File: config.mk
export PLATFORM = ihp-sg13g2
export DESIGN_NAME = fft_ctrl
export DESIGN_NICKNAME = d
export VERILOG_FILES = /design/src/rtl/fft_pkg.sv /design/src/rtl/fft_ctrl_counter.sv /design/src/rtl/fft_ctrl.sv
export SDC_FILE = /design/constraint.sdc
export NUM_CORES = 1
export LEC_CHECK = 0
export BUFFER_PORTS_ARGS = -buffer_cell sg13g2_buf_2
export CAP_MARGIN = 20
export CORE_MARGIN = 17
export CORE_UTILIZATION = 45
export CTS_CLUSTER_DIAMETER = 40
export DETAILED_ROUTE_END_ITERATION = 16
export PLACE_DENSITY_LB_ADDON = 0.05
export SLEW_MARGIN = 20
export SYNTH_ARGS = -nofsm -noshare
export SYNTH_HDL_FRONTEND = slang
export SYNTH_HIERARCHICAL = 1
export SYNTH_SLANG_ARGS = --single-unit
export TNS_END_PERCENT = 30
File: constraint.sdc
create_clock -name clk -period 1.6 [get_ports clk]
set_input_delay 0.24 -clock clk [delete_from_list [all_inputs] [get_ports clk]]
set_output_delay 0.24 -clock clk [all_outputs]
set_load 0.02 [all_outputs]
File: src/rtl/fft_pkg.sv
// Shared FFT controller types: state encoding and point-count derivation,
// reused by the controller and by FFT-top integration.
package fft_pkg;

    typedef enum logic [1:0] {
        S_CLR   = 2'd0,
        S_LOAD  = 2'd1,
        S_START = 2'd2,
        S_RUN   = 2'd3
    } fft_state_t;

    localparam int unsigned N_2_DEFAULT = 5;
    localparam int unsigned N_DEFAULT   = 1 << N_2_DEFAULT;

    function automatic int unsigned fft_points(input int unsigned n2);
        return 1 << n2;
    endfunction

endpackage

File: src/rtl/fft_ctrl_counter.sv
// Up-counter with synchronous clear, count enable and terminal-count compare.
module fft_ctrl_counter #(
    parameter int W = 4
) (
    input  logic         i_clk,
    input  logic         i_clr,
    input  logic         i_en,
    input  logic [W-1:0] i_tc_val,
    output logic         o_tc
);

    logic [W-1:0] r_count;

    always_ff @(posedge i_clk) begin
        if (i_clr) begin
            r_count <= '0;
        end else if (i_en) begin
            r_count <= r_count + 1'b1;
        end
    end

    assign o_tc = (r_count == i_tc_val);

endmodule

File: src/rtl/fft_ctrl.sv
// FFT core sequencer: loads N samples, starts the core, forwards N result
// beats, and abandons the frame with a sticky error if the core stalls.
module fft_ctrl
    import fft_pkg::*;
#(
    parameter int width   = 16,
    parameter int N_2     = int'(N_2_DEFAULT),
    parameter int TIMEOUT = 4 * N_2 * (2 ** (N_2 - 1))
) (
    input  logic               clk,
    input  logic               reset,
    input  logic               in_valid,
    output logic               in_ready,
    input  logic [width-1:0]   in_data,
    output logic               out_valid,
    output logic [2*width-1:0] out_data,
    output logic               out_last,
    output logic               busy,
    output logic               err,
    output logic [15:0]        frame_count,
    output logic               fft_reset,
    output logic               fft_load,
    output logic               fft_start,
    output logic [width-1:0]   fft_rd,
    input  logic [2*width-1:0] fft_wd,
    input  logic               fft_done
);

    localparam int N  = int'(fft_points(N_2));
    localparam int TW = $clog2(TIMEOUT + 1);

    localparam logic [N_2-1:0] LAST_IDX = N_2'(N - 1);
    localparam logic [TW-1:0]  TO_LIMIT = TW'(TIMEOUT);

    fft_state_t r_state;
    fft_state_t w_next;

    logic w_clr;
    logic w_smp_tc;
    logic w_beat_tc;
    logic w_to_tc;
    logic w_to_en;

    assign w_clr     = reset | (r_state == S_CLR);
    assign fft_reset = w_clr;
    assign busy      = (r_state != S_LOAD);
    assign fft_rd    = in_data;
    assign out_data  = fft_wd;

    fft_ctrl_counter #(.W(N_2)) u_smp_cnt (
        .i_clk    (clk),
        .i_clr    (w_clr),
        .i_en     (fft_load),
        .i_tc_val (LAST_IDX),
        .o_tc     (w_smp_tc)
    );

    fft_ctrl_counter #(.W(N_2)) u_beat_cnt (
        .i_clk    (clk),
        .i_clr    (w_clr),
        .i_en     (out_valid),
        .i_tc_val (LAST_IDX),
        .o_tc     (w_beat_tc)
    );

    fft_ctrl_counter #(.W(TW)) u_to_cnt (
        .i_clk    (clk),
        .i_clr    (w_clr),
        .i_en     (w_to_en),
        .i_tc_val (TO_LIMIT),
        .o_tc     (w_to_tc)
    );

    always_ff @(posedge clk) begin
        r_state <= w_next;
    end

    always_comb begin
        w_next    = r_state;
        in_ready  = 1'b0;
        fft_load  = 1'b0;
        fft_start = 1'b0;
        out_valid = 1'b0;
        out_last  = 1'b0;
        w_to_en   = 1'b0;
        case (r_state)
            S_CLR: w_next = S_LOAD;
            S_LOAD: begin
                in_ready = 1'b1;
                fft_load = in_valid;
                if (in_valid && w_smp_tc) w_next = S_START;
            end
            S_START: begin
                fft_start = 1'b1;
                w_next    = S_RUN;
            end
            S_RUN: begin
                // Timeout wins over a same-cycle done: the frame is dropped.
                if (w_to_tc) begin
                    w_next = S_CLR;
                end else if (fft_done) begin
                    out_valid = 1'b1;
                    out_last  = w_beat_tc;
                    if (w_beat_tc) w_next = S_CLR;
                end else begin
                    w_to_en = 1'b1;
                end
            end
            default: w_next = S_CLR;
        endcase
        if (reset) begin
            w_next    = S_CLR;
            in_ready  = 1'b0;
            fft_load  = 1'b0;
            fft_start = 1'b0;
            out_valid = 1'b0;
            out_last  = 1'b0;
        end
    end

    always_ff @(posedge clk) begin
        if (reset) begin
            err         <= 1'b0;
            frame_count <= '0;
        end else begin
            if (r_state == S_RUN && w_to_tc) err <= 1'b1;
            if (out_last) frame_count <= frame_count + 16'd1;
        end
    end

endmodule

# Yosys cells after proc, flatten, opt, wreduce, memory -nomap -nowiden
# Index checks and enable logic that the tools add are counted.
[word_totals]
memories = 0
mem_bits_ro = 0
elab_cells = 47
latchBits = 0
ff_bits = 38
mem_bits_rw = 0
[op_classes]
div = 0
n_reduce_logical = 4
n_shift = 0
n_lt_le_gt_ge = 0
multipliers = 0
n_addsub = 4
eq_ne = 10
bitwise_logic = 1
muxes = 22
[ops]
columns = ["operator", "count"]
rows = [
  ["two-way mux 1 bit", 17],
  ["adder 16 x 1 -> 16 bit (second input constant)", 1],
  ["adder 5 x 1 -> 5 bit (second input constant)", 2],
  ["equality test 5 bit (second input constant)", 2],
  ["adder 9 x 1 -> 9 bit (second input constant)", 1],
  ["equality test 9 bit (second input constant)", 1],
  ["two-way mux 2 bit", 4],
  ["case mux 2 bit (4 select lines)", 1],
  ["!= test 3 bit (second input constant)", 2],
  ["equality test 2 bit (second input constant)", 2],
  ["AND reduction 3 bit", 1],
  ["equality test 2 x 1 -> 1 bit (second input constant)", 1],
  ["logical AND 1 bit", 2],
  ["zero test 2 bit", 1],
  ["!= test 2 x 1 -> 1 bit (second input constant)", 1],
  ["!= test 2 bit (second input constant)", 1],
  ["bitwise OR 1 bit", 1],
]

# Longest topological paths before layout
# Gate-level depths: netlist (run 1).
[logic_depth]
word_depth = 5
depth_mapped = 9
depth_no_buf = 8

# Hierarchy
# Netlist (run 1), hierarchy kept.
[by_module_without_submodules]
columns = ["mod", "seq_area_each_um2", "instances", "cells_per_inst", "area_each_um2"]
rows = [
  ["fft_ctrl", 930.8, 1, 168, 2268.0],
  ["fft_ctrl_counter at u_beat_cnt ...", 244.9, 2, 28, 493.5],
  ["fft_ctrl_counter at u_to_cnt", 440.9, 1, 57, 965.3],
]

# Least setup slack after synthesis (run 1)
# OpenSTA, ideal clock, no wires.
[synth_path]
path_kind = "register -> register"
start = "register u_to_cnt.r_count[3]"
end = "register u_beat_cnt.r_count[4]"
path_slack_ns = 0.141
setup_ns = 0.138
path_stages_with_launch = 10
arrival_ns = 1.321
period_less_slack_ns = 1.459
cell_sequence = "dfrbpq_1 -> xnor2_1 -> nand4_1 -> nor4_1 -> nand3b_1 -> buf_2 -> nor2_1 -> nand4_1 -> or3_1 -> a21oi_1"
[synth_via]
elab_chain_len = 4
[synth_rtl]
columns = ["element", "line_no", "text"]
rows = [
  ["start, declared", "fft_ctrl_counter.sv:12", "logic [W-1:0] r_count;"],
  ["start signal, assigned", "fft_ctrl_counter.sv:18", "r_count <= r_count + 1'b1;"],
  ["equality test 9 bit", "fft_ctrl_counter.sv:22", "assign o_tc = (r_count == i_tc_val);"],
  ["named net w_to_tc", "fft_ctrl.sv:41", "logic w_to_tc;"],
  ["two-way mux 1 bit", "fft_ctrl.sv:99", "if (w_to_tc) begin"],
  ["two-way mux 1 bit", "fft_ctrl.sv:86", "case (r_state)"],
  ["two-way mux 1 bit", "fft_ctrl.sv:111", "if (reset) begin"],
  ["named net out_valid", "fft_ctrl.sv:15", "output logic out_valid,"],
  ["end signal, assigned", "fft_ctrl_counter.sv:18", ""],
  ["end, declared", "fft_ctrl_counter.sv:12", ""],
]
# The timed path passes the listed nets, and every way through them passes these cells.
# A chain may end at the register's enable or synchronous reset.

# Worst setup path after layout (run 1)
[layout_path]
start = "register u_to_cnt.r_count[6]"
end = "output out_valid"
[layout_via]
elab_chain_len = 4
[layout_rtl]
columns = ["element", "line_no"]
rows = [
  ["equality test 9 bit", "fft_ctrl_counter.sv:22"],
  ["named net w_to_tc", "fft_ctrl.sv:41"],
  ["two-way mux 1 bit", "fft_ctrl.sv:99"],
  ["two-way mux 1 bit", "fft_ctrl.sv:86"],
  ["two-way mux 1 bit", "fft_ctrl.sv:111"],
  ["end, declared", "fft_ctrl.sv:15"],
]
# The timed path passes the listed nets, and every way through them passes these cells.

==> results.ini, run 1 <==
[status]
outcome = complete, no violations

[power_and_ir_drop]
power.share.combinational_pct = 3.6
switching_share_pct = 14.79
clockPowerShare_pct = 24.0
power_switching_w = 0.0002629
p_leak_nw = 285.7
p_seq_share_pct = 72.4
power_w = 0.001777
p_per_area_nw_per_um2 = 371.5
internal_power_w = 0.001514
vdd_drop_max_uv = 4111

[detailed_routing]
first_pass_iters = 4
detail_route.wl_per_cell_um = 19.17
routed_via_density = 5.231
post-route-drc-count = 0
metal4_length_um = 63
wl_um = 6479
vias = 1768
wl_metal2_um = 3625
ant_nets = 0
metal3_length_um = 2791
drt_iter0_markers = 70

[placement]
pre_cts_ws_ps = 129.7
dpl.hpwl_um = 5092
io_buffers = 27
dp.cells = 322
gp_congestion = 0.4531

[global_route]
grt_pass1_vias = 1758
grt_pass1_wl_um = 10220
grt_usage_pct = 5.345
grt_max_degree = 9
grt_overflow = 0
antenna_found_initial = 0

[clocking]
htree_levels = 3
cts-root-buf = buf_4
clock_sinks = 38
cts_tree = done
clk_path_buf_depth = 2
cts_buffers = 9
hold_buffers = 0
clk_pin_slew_worst_paths_ps = 40
clk_latency_ps = 230

[yosys]
ys_ff_latch = 38
yosys-top-cells-area = dfrbpq_1 44%, buf_1 8.8%, xnor2_1 8.6%
syn_inst = 281
synth_top_cell_area_share_pct = 44.11
yosys.area.top_type = dfrbpq_1
syn_area_per_cell_um2 = 15.02
ys.warnings.count = 6
syn_area_um2 = 4220
yosysSeqAreaShare_pct = 44.11
ys_types = 28

[timing]
rsz0062_at_grt = yes
setup_slack_ps = 89.91
fmax_mhz = 662.2
worstMarginPinSlew_ps = 226.6
drv_fanout = 0
min_period_over_period_pct = 94.38
fin_skew_ps = 3.346
finalSetupViolCount = 0
slew_viol_final = 0
period_minus_slack_ps = 1510
relSlewSlack_pct = 90.96
hold_violations = 0

[floorplan]
io_pins = 124
initial_core_util_pct = 46.29
rows = 25
fp.coreArea_um2 = 9117
dieWidth_um = 130.8
nWellTaps = 0
die_area_um2 = 17120
die_y_um = 130.8

[worst_setup_path]
end_kind = primary output
cp.arrival_ps = 1270
reg2regPathDepth = 8
ff2ff_setup_slack_ps = 140
cp_max_fo = 4
startpoint_type = flip-flop
crit_type = flip-flop to primary output
cp.required_ps = 1360

[layout]
num_antenna_cells = 0
area_growth_pct = 13.37
final_layout_size_suffix_gt1_share_pct = 15.38
layout.nets = 390
stdcell_count = 338

[hold_path]
hold_path_class = input port to flip-flop
hold_depth = 2

[run]
cap_viol_max_count = 0

-- critical path: stages, from the launching register on --
cell      delay (ps)
dfrbpq_2         210
xnor2_1          100
nand4_1          150
nor4_2           160
nand3b_1         140
nor2_1            90
buf_2            110
buf_2            100
-- cells in the mapped netlist (all sizes together) --
library cell / n
nor2: 29
or3: 7
and2: 2
buf: 53
a21o: 2
nand4: 8
a21oi: 15
inv: 13
nand3: 13
and3: 3
mux2: 6
nor4: 2
xnor2: 25
o21ai: 12
tiehi: 4
xor2: 12
and4: 2
nand2b: 2
or4: 1
nand2: 11
dfrbpq: 38
tielo: 1
nand3b: 4
nor3: 10
nor2b: 6
-- cells in the final DEF, fill, tap and decap left out, types with 12 or more instances in the layout --
cell and n:
inv_1 15, nand3_1 13, tiehi 50, buf_1 15
dfrbpq_1 33, buf_2 31, xnor2_1 25, xor2_1 12
nor2_1 29, o21ai_1 12, a21oi_1 15
-- logic make-up (layout without fill, tap and decap cells) --
group	after synthesis	in the layout	share of synthesized area [%]
flops	38	38	44.11
other cells	5	57	0.8598
compound gates	29	29	6.406
buf+inv	66	71	11.01
xor+xnor	37	37	12.73
simple gates	100	100	22.31
mux	6	6	2.580
-- power groups by stage --
stage	Sequential (W)	Combinational [W]	Clock, W
CTS	0.00128	0.0000626	0.000446
detailed placement	0.00130	0.0000617	0
global route	0.00128	0.0000740	0.000481
global placement	0.00130	0.0000620	0
finish	0.00129	0.0000641	0.000427
floorplan	0.00130	0.000105	0
-- registers in the layout, indices dropped and copies added (netlist names) --
register,flops
u_beat_cnt/r_count,5
u_to_cnt/r_count,9
r_state,2
err,1
u_smp_cnt/r_count,5
frame_count,16
-- layout make-up --
type                       instances  area, µm²
timing repair buffer              47      404.6
tie                               57      413.7
sequential                        38       1871
inverter                          13      70.76
fill                             527       4333
clock inverter                     2      10.89
multi-input combinational        172       1883
clock buffer                       9      130.6
-- worst paths after layout --
kind | endpoint | start
min | err$_SDFFE_PP0P_ | reset
min reg2reg | err$_SDFFE_PP0P_ | err$_SDFFE_PP0P_
max reg2reg | u_to_cnt/r_count[8]$_SDFFE_PP0P_ | u_to_cnt/r_count[1]$_SDFFE_PP0P_
max | out_valid | u_to_cnt/r_count[6]$_SDFFE_PP0P_
-- layer usage --
metal   vias up  track usage, %  share of wire [%]
Metal5        -               0                  0
Metal4        0          0.3020               0.97
Metal3       32           8.016                 43
Metal2      762           13.87                 56
Metal1      974               -                  -
-- through the flow --
stage               instance area [µm²]  setup TNS [ps]  hold WS (ps)  utilization (%)
CTS                                4723               0         195.3            51.80
detailed placement                 4561               0         280.9            50.03
floorplan                          4598               0         299.8                -
global route                       4785          -75.59         193.8            52.48
global placement                   4561               0         279.7            50.03
finish                             4785               0         198.7            52.48
-- repair_timing --
item,CTS,global route
gates cloned,0,0
setup buffers,0,5
pin swaps,0,2
endpoints found under the setup margin,2,9
resized for setup,3,9
No activity file was read; power rests on OpenSTA's default activity.
==> run 2: changes to the inputs <==
--- a/config.mk
+++ b/config.mk
@@ -12,6 +12,8 @@
 export CTS_CLUSTER_DIAMETER = 40
 export DETAILED_ROUTE_END_ITERATION = 16
 export PLACE_DENSITY_LB_ADDON = 0.05
+export RECOVER_POWER = 50
+export SKIP_LAST_GASP = 1
 export SLEW_MARGIN = 20
 export SYNTH_ARGS = -nofsm -noshare
 export SYNTH_HDL_FRONTEND = slang
==> run 2 against run 1 <==
  * Clock power barely moved
  * First-iteration DRC count decreased by 1.4%
  * Setup slack about the same
  * Core utilization shrank 0.080 points
  * Flip-flop and latch count unchanged
  * Die area did not move
  * Clock-buffer cell count unchanged
  * Via count unchanged
  * Largest power group unchanged
  * Highest routed layer unchanged
==> results.ini, run 2 (synthesis results as in run 1) <==
[timing]
period_minus_slack_ps = 1510
min_period_over_period_pct = 94.38
hold_violations = 0
fin_skew_ps = 3.346
worstMarginPinSlew_ps = 226.6
finalSetupViolCount = 0
tns_ps = 0
rsz0062_at_grt = yes
slew_viol_final = 0
relSlewSlack_pct = 90.96
fmax_mhz = 662.2
drv_fanout = 0

[floorplan]
fp.coreArea_um2 = 9117
die_y_um = 130.8
nWellTaps = 0
initial_core_util_pct = 46.29
rows = 25
io_pins = 124
dieWidth_um = 130.8
die_area_um2 = 17120

[clocking]
hold_buffers = 0
clk_pin_slew_worst_paths_ps = 40
clk_latency_ps = 230
cts_buffers = 9
cts_tree = done
clk_path_buf_depth = 2
cts-root-buf = buf_4
htree_levels = 3
clock_sinks = 38

[worst_setup_path]
startpoint_type = flip-flop
end_kind = primary output
crit_type = flip-flop to primary output
cp_cell_sequence = xnor2_1 -> nand4_1 -> nor4_2 -> nand3b_1 -> nor2_1 -> buf_2 -> buf_2
path_buf_inv = 2
cp.required_ps = 1360
crit_top_cell = buf_2
ff2ff_setup_slack_ps = 140
crit_family = simple AND/OR/NAND/NOR gates
cp_slowest_cell = dfrbpq_2
cp.arrival_ps = 1270
cp_max_fo = 4
slowest_delay_ps = 210

[global_route]
grt_max_degree = 9
grt_pass1_vias = 1758
grt_overflow = 0
grt_pass1_wl_um = 10220
antenna_found_initial = 0
grt_usage_pct = 5.345

[detailed_routing]
drt_iter0_markers = 69
routed_via_density = 5.231
ant_nets = 0
detail_route.wl_per_cell_um = 19.17
vias = 1768
first_pass_iters = 4
wl_um = 6480
post-route-drc-count = 0

[layout]
top_regs = frame_count: 16 flops, u_to_cnt/r_count: 9 flops
area_growth_pct = 13.20
num_antenna_cells = 0
stdcell_count = 338
layout_common_cells = 50 x tiehi, 33 x dfrbpq_1, 29 x nor2_1, 27 x buf_2, 25 x xnor2_1
final_layout_size_suffix_gt1_share_pct = 14.20
top_register = frame_count
layout.nets = 390
final_common_cell = tiehi
largest_reg_flops = 16
fill_cells = 528

[hold_path]
hold_path_class = input port to flip-flop

[power_and_ir_drop]
switching_share_pct = 14.80
power_switching_w = 0.0002630
vdd_drop_max_uv = 4111
power.share.combinational_pct = 3.6
p_seq_share_pct = 72.4
power_w = 0.001777
p_leak_nw = 285.7
internal_power_w = 0.001514
clockPowerShare_pct = 24.0
p_per_area_nw_per_um2 = 372.0

[placement]
dp.cells = 322
io_buffers = 27
dpl.hpwl_um = 5092
gp_congestion = 0.4531

[run]
cap_viol_max_count = 0

[status]
outcome = complete, no violations

run 2: changes by cell type in the layout (fill, tap and decap cells not counted):
cell	previous run	this run
buf_1	15	19
buf_2	31	27
run 2: final timing paths:
kind	from	to	cells after the start
setup / recovery	u_to_cnt/r_count[6]$_SDFFE_PP0P_	out_valid	7
hold / removal	reset	err$_SDFFE_PP0P_	2
setup reg to reg	u_to_cnt/r_count[1]$_SDFFE_PP0P_	u_to_cnt/r_count[8]$_SDFFE_PP0P_	8
hold reg to reg	err$_SDFFE_PP0P_	err$_SDFFE_PP0P_	2
run 2: power by group through the flow:
stage	registers (W)	clock network (W)	logic, W
after detailed placement	0.00130	0	0.0000617
final	0.00129	0.000427	0.0000641
after global placement	0.00130	0	0.0000620
after floorplan	0.00130	0	0.000105
after global routing	0.00128	0.000481	0.0000740
after CTS	0.00128	0.000446	0.0000626
run 2: repair_timing:
action | in CTS | in global routing
gates resized for setup | 3 | 9
setup buffers | 0 | 5
pin swaps | 0 | 2
endpoints found under the setup margin | 2 | 9
run 2: worst reg2reg max path: stages (launching register included):
cell and delay (ps):
dfrbpq_1 240, xnor2_1 90, nand3_1 70, nor4_2 50, nand3b_1 170, nor2_1 170, nand4_1 190, nor3_1 180
mux2_1 190
run 2: final cells by class:
cell class | instances | area [µm²] | area share [%]
clock buffer | 9 | 130.6 | 2.735
clock inverter | 2 | 10.89 | 0.2279
inverter | 13 | 70.76 | 1.481
multi-input combinational | 172 | 1883 | 39.42
sequential | 38 | 1871 | 39.16
tie | 57 | 413.7 | 8.659
timing repair buffer | 47 | 397.4 | 8.318
run 2: metal layers:
| metal | vias to the layer above | global-route usage [%] | routed length, µm |
|---|---|---|---|
| Metal1 | 974 | - | - |
| Metal2 | 762 | 13.87 | 3627 |
| Metal3 | 32 | 8.016 | 2790 |
| Metal4 | 0 | 0.3020 | 63 |
| Metal5 | - | 0 | 0 |
run 2: metrics by stage:
stage | worst slack (ps) | instance area (µm²) | hold WS [ps] | util (%)
floorplan | 140.5 | 4598 | 299.8 | -
global placement | 144.8 | 4561 | 279.7 | 50.03
detailed placement | 129.7 | 4561 | 280.9 | 50.03
CTS | 28.35 | 4723 | 195.3 | 51.80
global route | -27.87 | 4777 | 193.8 | 52.40
finish | 89.91 | 4777 | 198.6 | 52.40
==> run 3: changes to the inputs <==
--- a/config.mk
+++ b/config.mk
@@ -7,7 +7,7 @@
 export LEC_CHECK = 0
 export BUFFER_PORTS_ARGS = -buffer_cell sg13g2_buf_2
 export CAP_MARGIN = 20
-export CORE_MARGIN = 17
+export CORE_MARGIN = 35
 export CORE_UTILIZATION = 45
 export CTS_CLUSTER_DIAMETER = 40
 export DETAILED_ROUTE_END_ITERATION = 16
==> constraint.sdc (replaced) <==
create_clock -name clk -period 1.68 [get_ports clk]
set_input_delay 0.252 -clock clk [delete_from_list [all_inputs] [get_ports clk]]
set_output_delay 0.252 -clock clk [all_outputs]
set_load 0.02 [all_outputs]
==> run 3 against run 2 <==
  * First-iteration DRC count decreased by 8.7%
  * Cell count decreased by 1.5%
  * Clock-buffer cell count unchanged
  * Final area decreased by 1.6%
  * Critical path type unchanged
  * Largest power group unchanged
==> results.ini, run 3 (synthesis results as in run 1) <==
[timing]
rsz0062_at_grt = yes
finalSetupViolCount = 0
worstMarginPinSlew_ps = 354.6
fmax_mhz = 619.7
slew_viol_final = 0
relSlewSlack_pct = 85.86
min_period_over_period_pct = 96.05
drv_fanout = 0
period_minus_slack_ps = 1614
setup_slack_ps = 66.33
fin_skew_ps = 4.401
hold_violations = 0

[worst_setup_path]
r2r_start = u_beat_cnt/r_count[0]$_SDFFE_PP0P_
r2r-end = frame_count[7]$_SDFFE_PP0P_
cp.arrival_ps = 1360
cp.required_ps = 1430
crit_type = flip-flop to primary output
end_kind = primary output
startpoint_type = flip-flop
cp_max_fo = 6
ff2ff_setup_slack_ps = 120
reg2regPathDepth = 8

[placement]
dpl.hpwl_um = 5556
pre_cts_ws_ps = 131.1
dp.cells = 322
gp_congestion = 0.5045
io_buffers = 27

[power_and_ir_drop]
power.share.combinational_pct = 3.5
clockPowerShare_pct = 24.5
internal_power_w = 0.001440
switching_share_pct = 15.20
p_per_area_nw_per_um2 = 361.6
vdd_drop_max_uv = 5233
power_switching_w = 0.0002583
p_seq_share_pct = 72.0
p_leak_nw = 265.0

[layout]
stdcell_count = 333
top_regs = frame_count: 16 flops, u_to_cnt/r_count: 9 flops
layout_common_cells = 50 x tiehi, 38 x dfrbpq_1, 29 x nor2_1, 25 x xnor2_1
final_layout_size_suffix_gt1_share_pct = 10.21
num_antenna_cells = 0
largest_reg_flops = 16
layout.nets = 385
top_register = frame_count
fill_cells = 521
area_growth_pct = 11.35
final_common_cell = tiehi

[floorplan]
initial_core_util_pct = 48.22
io_pins = 124
dieWidth_um = 166.8
die_y_um = 166.8
rows = 24
die_area_um2 = 27840
nWellTaps = 0
fp.coreArea_um2 = 8753

[detailed_routing]
vias = 1680
routed_via_density = 5.045
drt_iter0_markers = 63
post-route-drc-count = 0
first_pass_iters = 4
wl_um = 7022
detail_route.wl_per_cell_um = 21.09
ant_nets = 0

[global_route]
antenna_found_initial = 0
grt_max_degree = 9
grt_pass1_wl_um = 10950
grt_pass1_vias = 1716
grt_usage_pct = 3.443
grt_overflow = 0

[clocking]
clk_latency_ps = 230
htree_levels = 3
cts-root-buf = buf_4
clk_pin_slew_worst_paths_ps = 40
cts_tree = done
clk_path_buf_depth = 2
clock_sinks = 38
postCtsSetupRepairBufs = 0
cts_buffers = 9

[hold_path]
min_from = reset
hold_path_end = r_state[1]$_SDFFE_PP0P_
hold_path_class = input port to flip-flop
hold_depth = 2

[status]
outcome = complete, no violations

[run]
cap_viol_max_count = 0

run 3: final cells by class:
type	count	area [µm²]	share of cell area, %
Inverter	13	70.76	1.506
Timing Repair Buffer	42	342.9	7.297
Tie cell	57	413.7	8.803
Clock inverter	2	10.89	0.2317
Sequential cell	38	1862	39.61
Multi-Input combinational cell	172	1869	39.77
Clock buffer	9	130.6	2.780
run 3: routing by layer:
layer   global-route usage [%]  routed length, µm  share of wire [%]  vias to the layer above
Metal3                   5.491               2980                 42                       18
Metal1                       -                  -                  -                      960
Metal5                       0                  0                  0                        -
Metal2                   8.466               4005                 57                      702
Metal4                  0.1401                 36               0.51                        0
run 3: through the flow:
stage / utilization (%) / TNS (ps) / hold WS [ps] / cell area, µm² / power [W]
after detailed placement: 52.07 / 0 / 287.6 / 4558 / 0.001298
after global placement: 52.07 / 0 / 286.2 / 4558 / 0.001298
after floorplan: - / 0 / 299.8 / 4598 / 0.001339
after global routing: 53.69 / -176.3 / 215.7 / 4699 / 0.001757
after CTS: 53.69 / 0 / 211.7 / 4699 / 0.001717
final: 53.69 / 0 / 217.4 / 4699 / 0.001699
run 3: critical path, cell delays in order (launching register included):
cell and delay, ps:
dfrbpq_1 230, xnor2_1 90, nand4_1 140, nor4_2 130, nand3b_1 130, buf_1 130, nor2_1 80, buf_1 100
buf_2 110
run 3: power groups by stage:
stage,logic [W],registers (W),clock network (W)
after CTS,0.0000592,0.00122,0.000434
after floorplan,0.000100,0.00124,0
after detailed placement,0.0000590,0.00124,0
after global routing,0.0000688,0.00122,0.000466
after global placement,0.0000583,0.00124,0
final,0.0000593,0.00122,0.000416
run 3: repair_timing:
action                     in CTS  in global routing
gates resized for setup         0                  1
setup endpoints to repair       0                  2
hold buffers                    0                  0
run 3: worst max path at each step:
| stage | slack (ps) | from | endpoint |
|---|---|---|---|
| final | 70 | u_to_cnt/r_count[3]$_SDFFE_PP0P_ | out_valid |
| after floorplan | 220 | u_to_cnt/r_count[3]$_SDFFE_PP0P_ | u_beat_cnt/r_count[4]$_SDFFE_PP0P_ |
| after detailed placement | 130 | u_beat_cnt/r_count[0]$_SDFFE_PP0P_ | frame_count[7]$_SDFFE_PP0P_ |
| after global placement | 160 | u_beat_cnt/r_count[0]$_SDFFE_PP0P_ | frame_count[7]$_SDFFE_PP0P_ |
| after CTS | 0.7 | u_to_cnt/r_count[3]$_SDFFE_PP0P_ | out_valid |
| after global routing | -90 | u_to_cnt/r_count[5]$_SDFFE_PP0P_ | out_last |
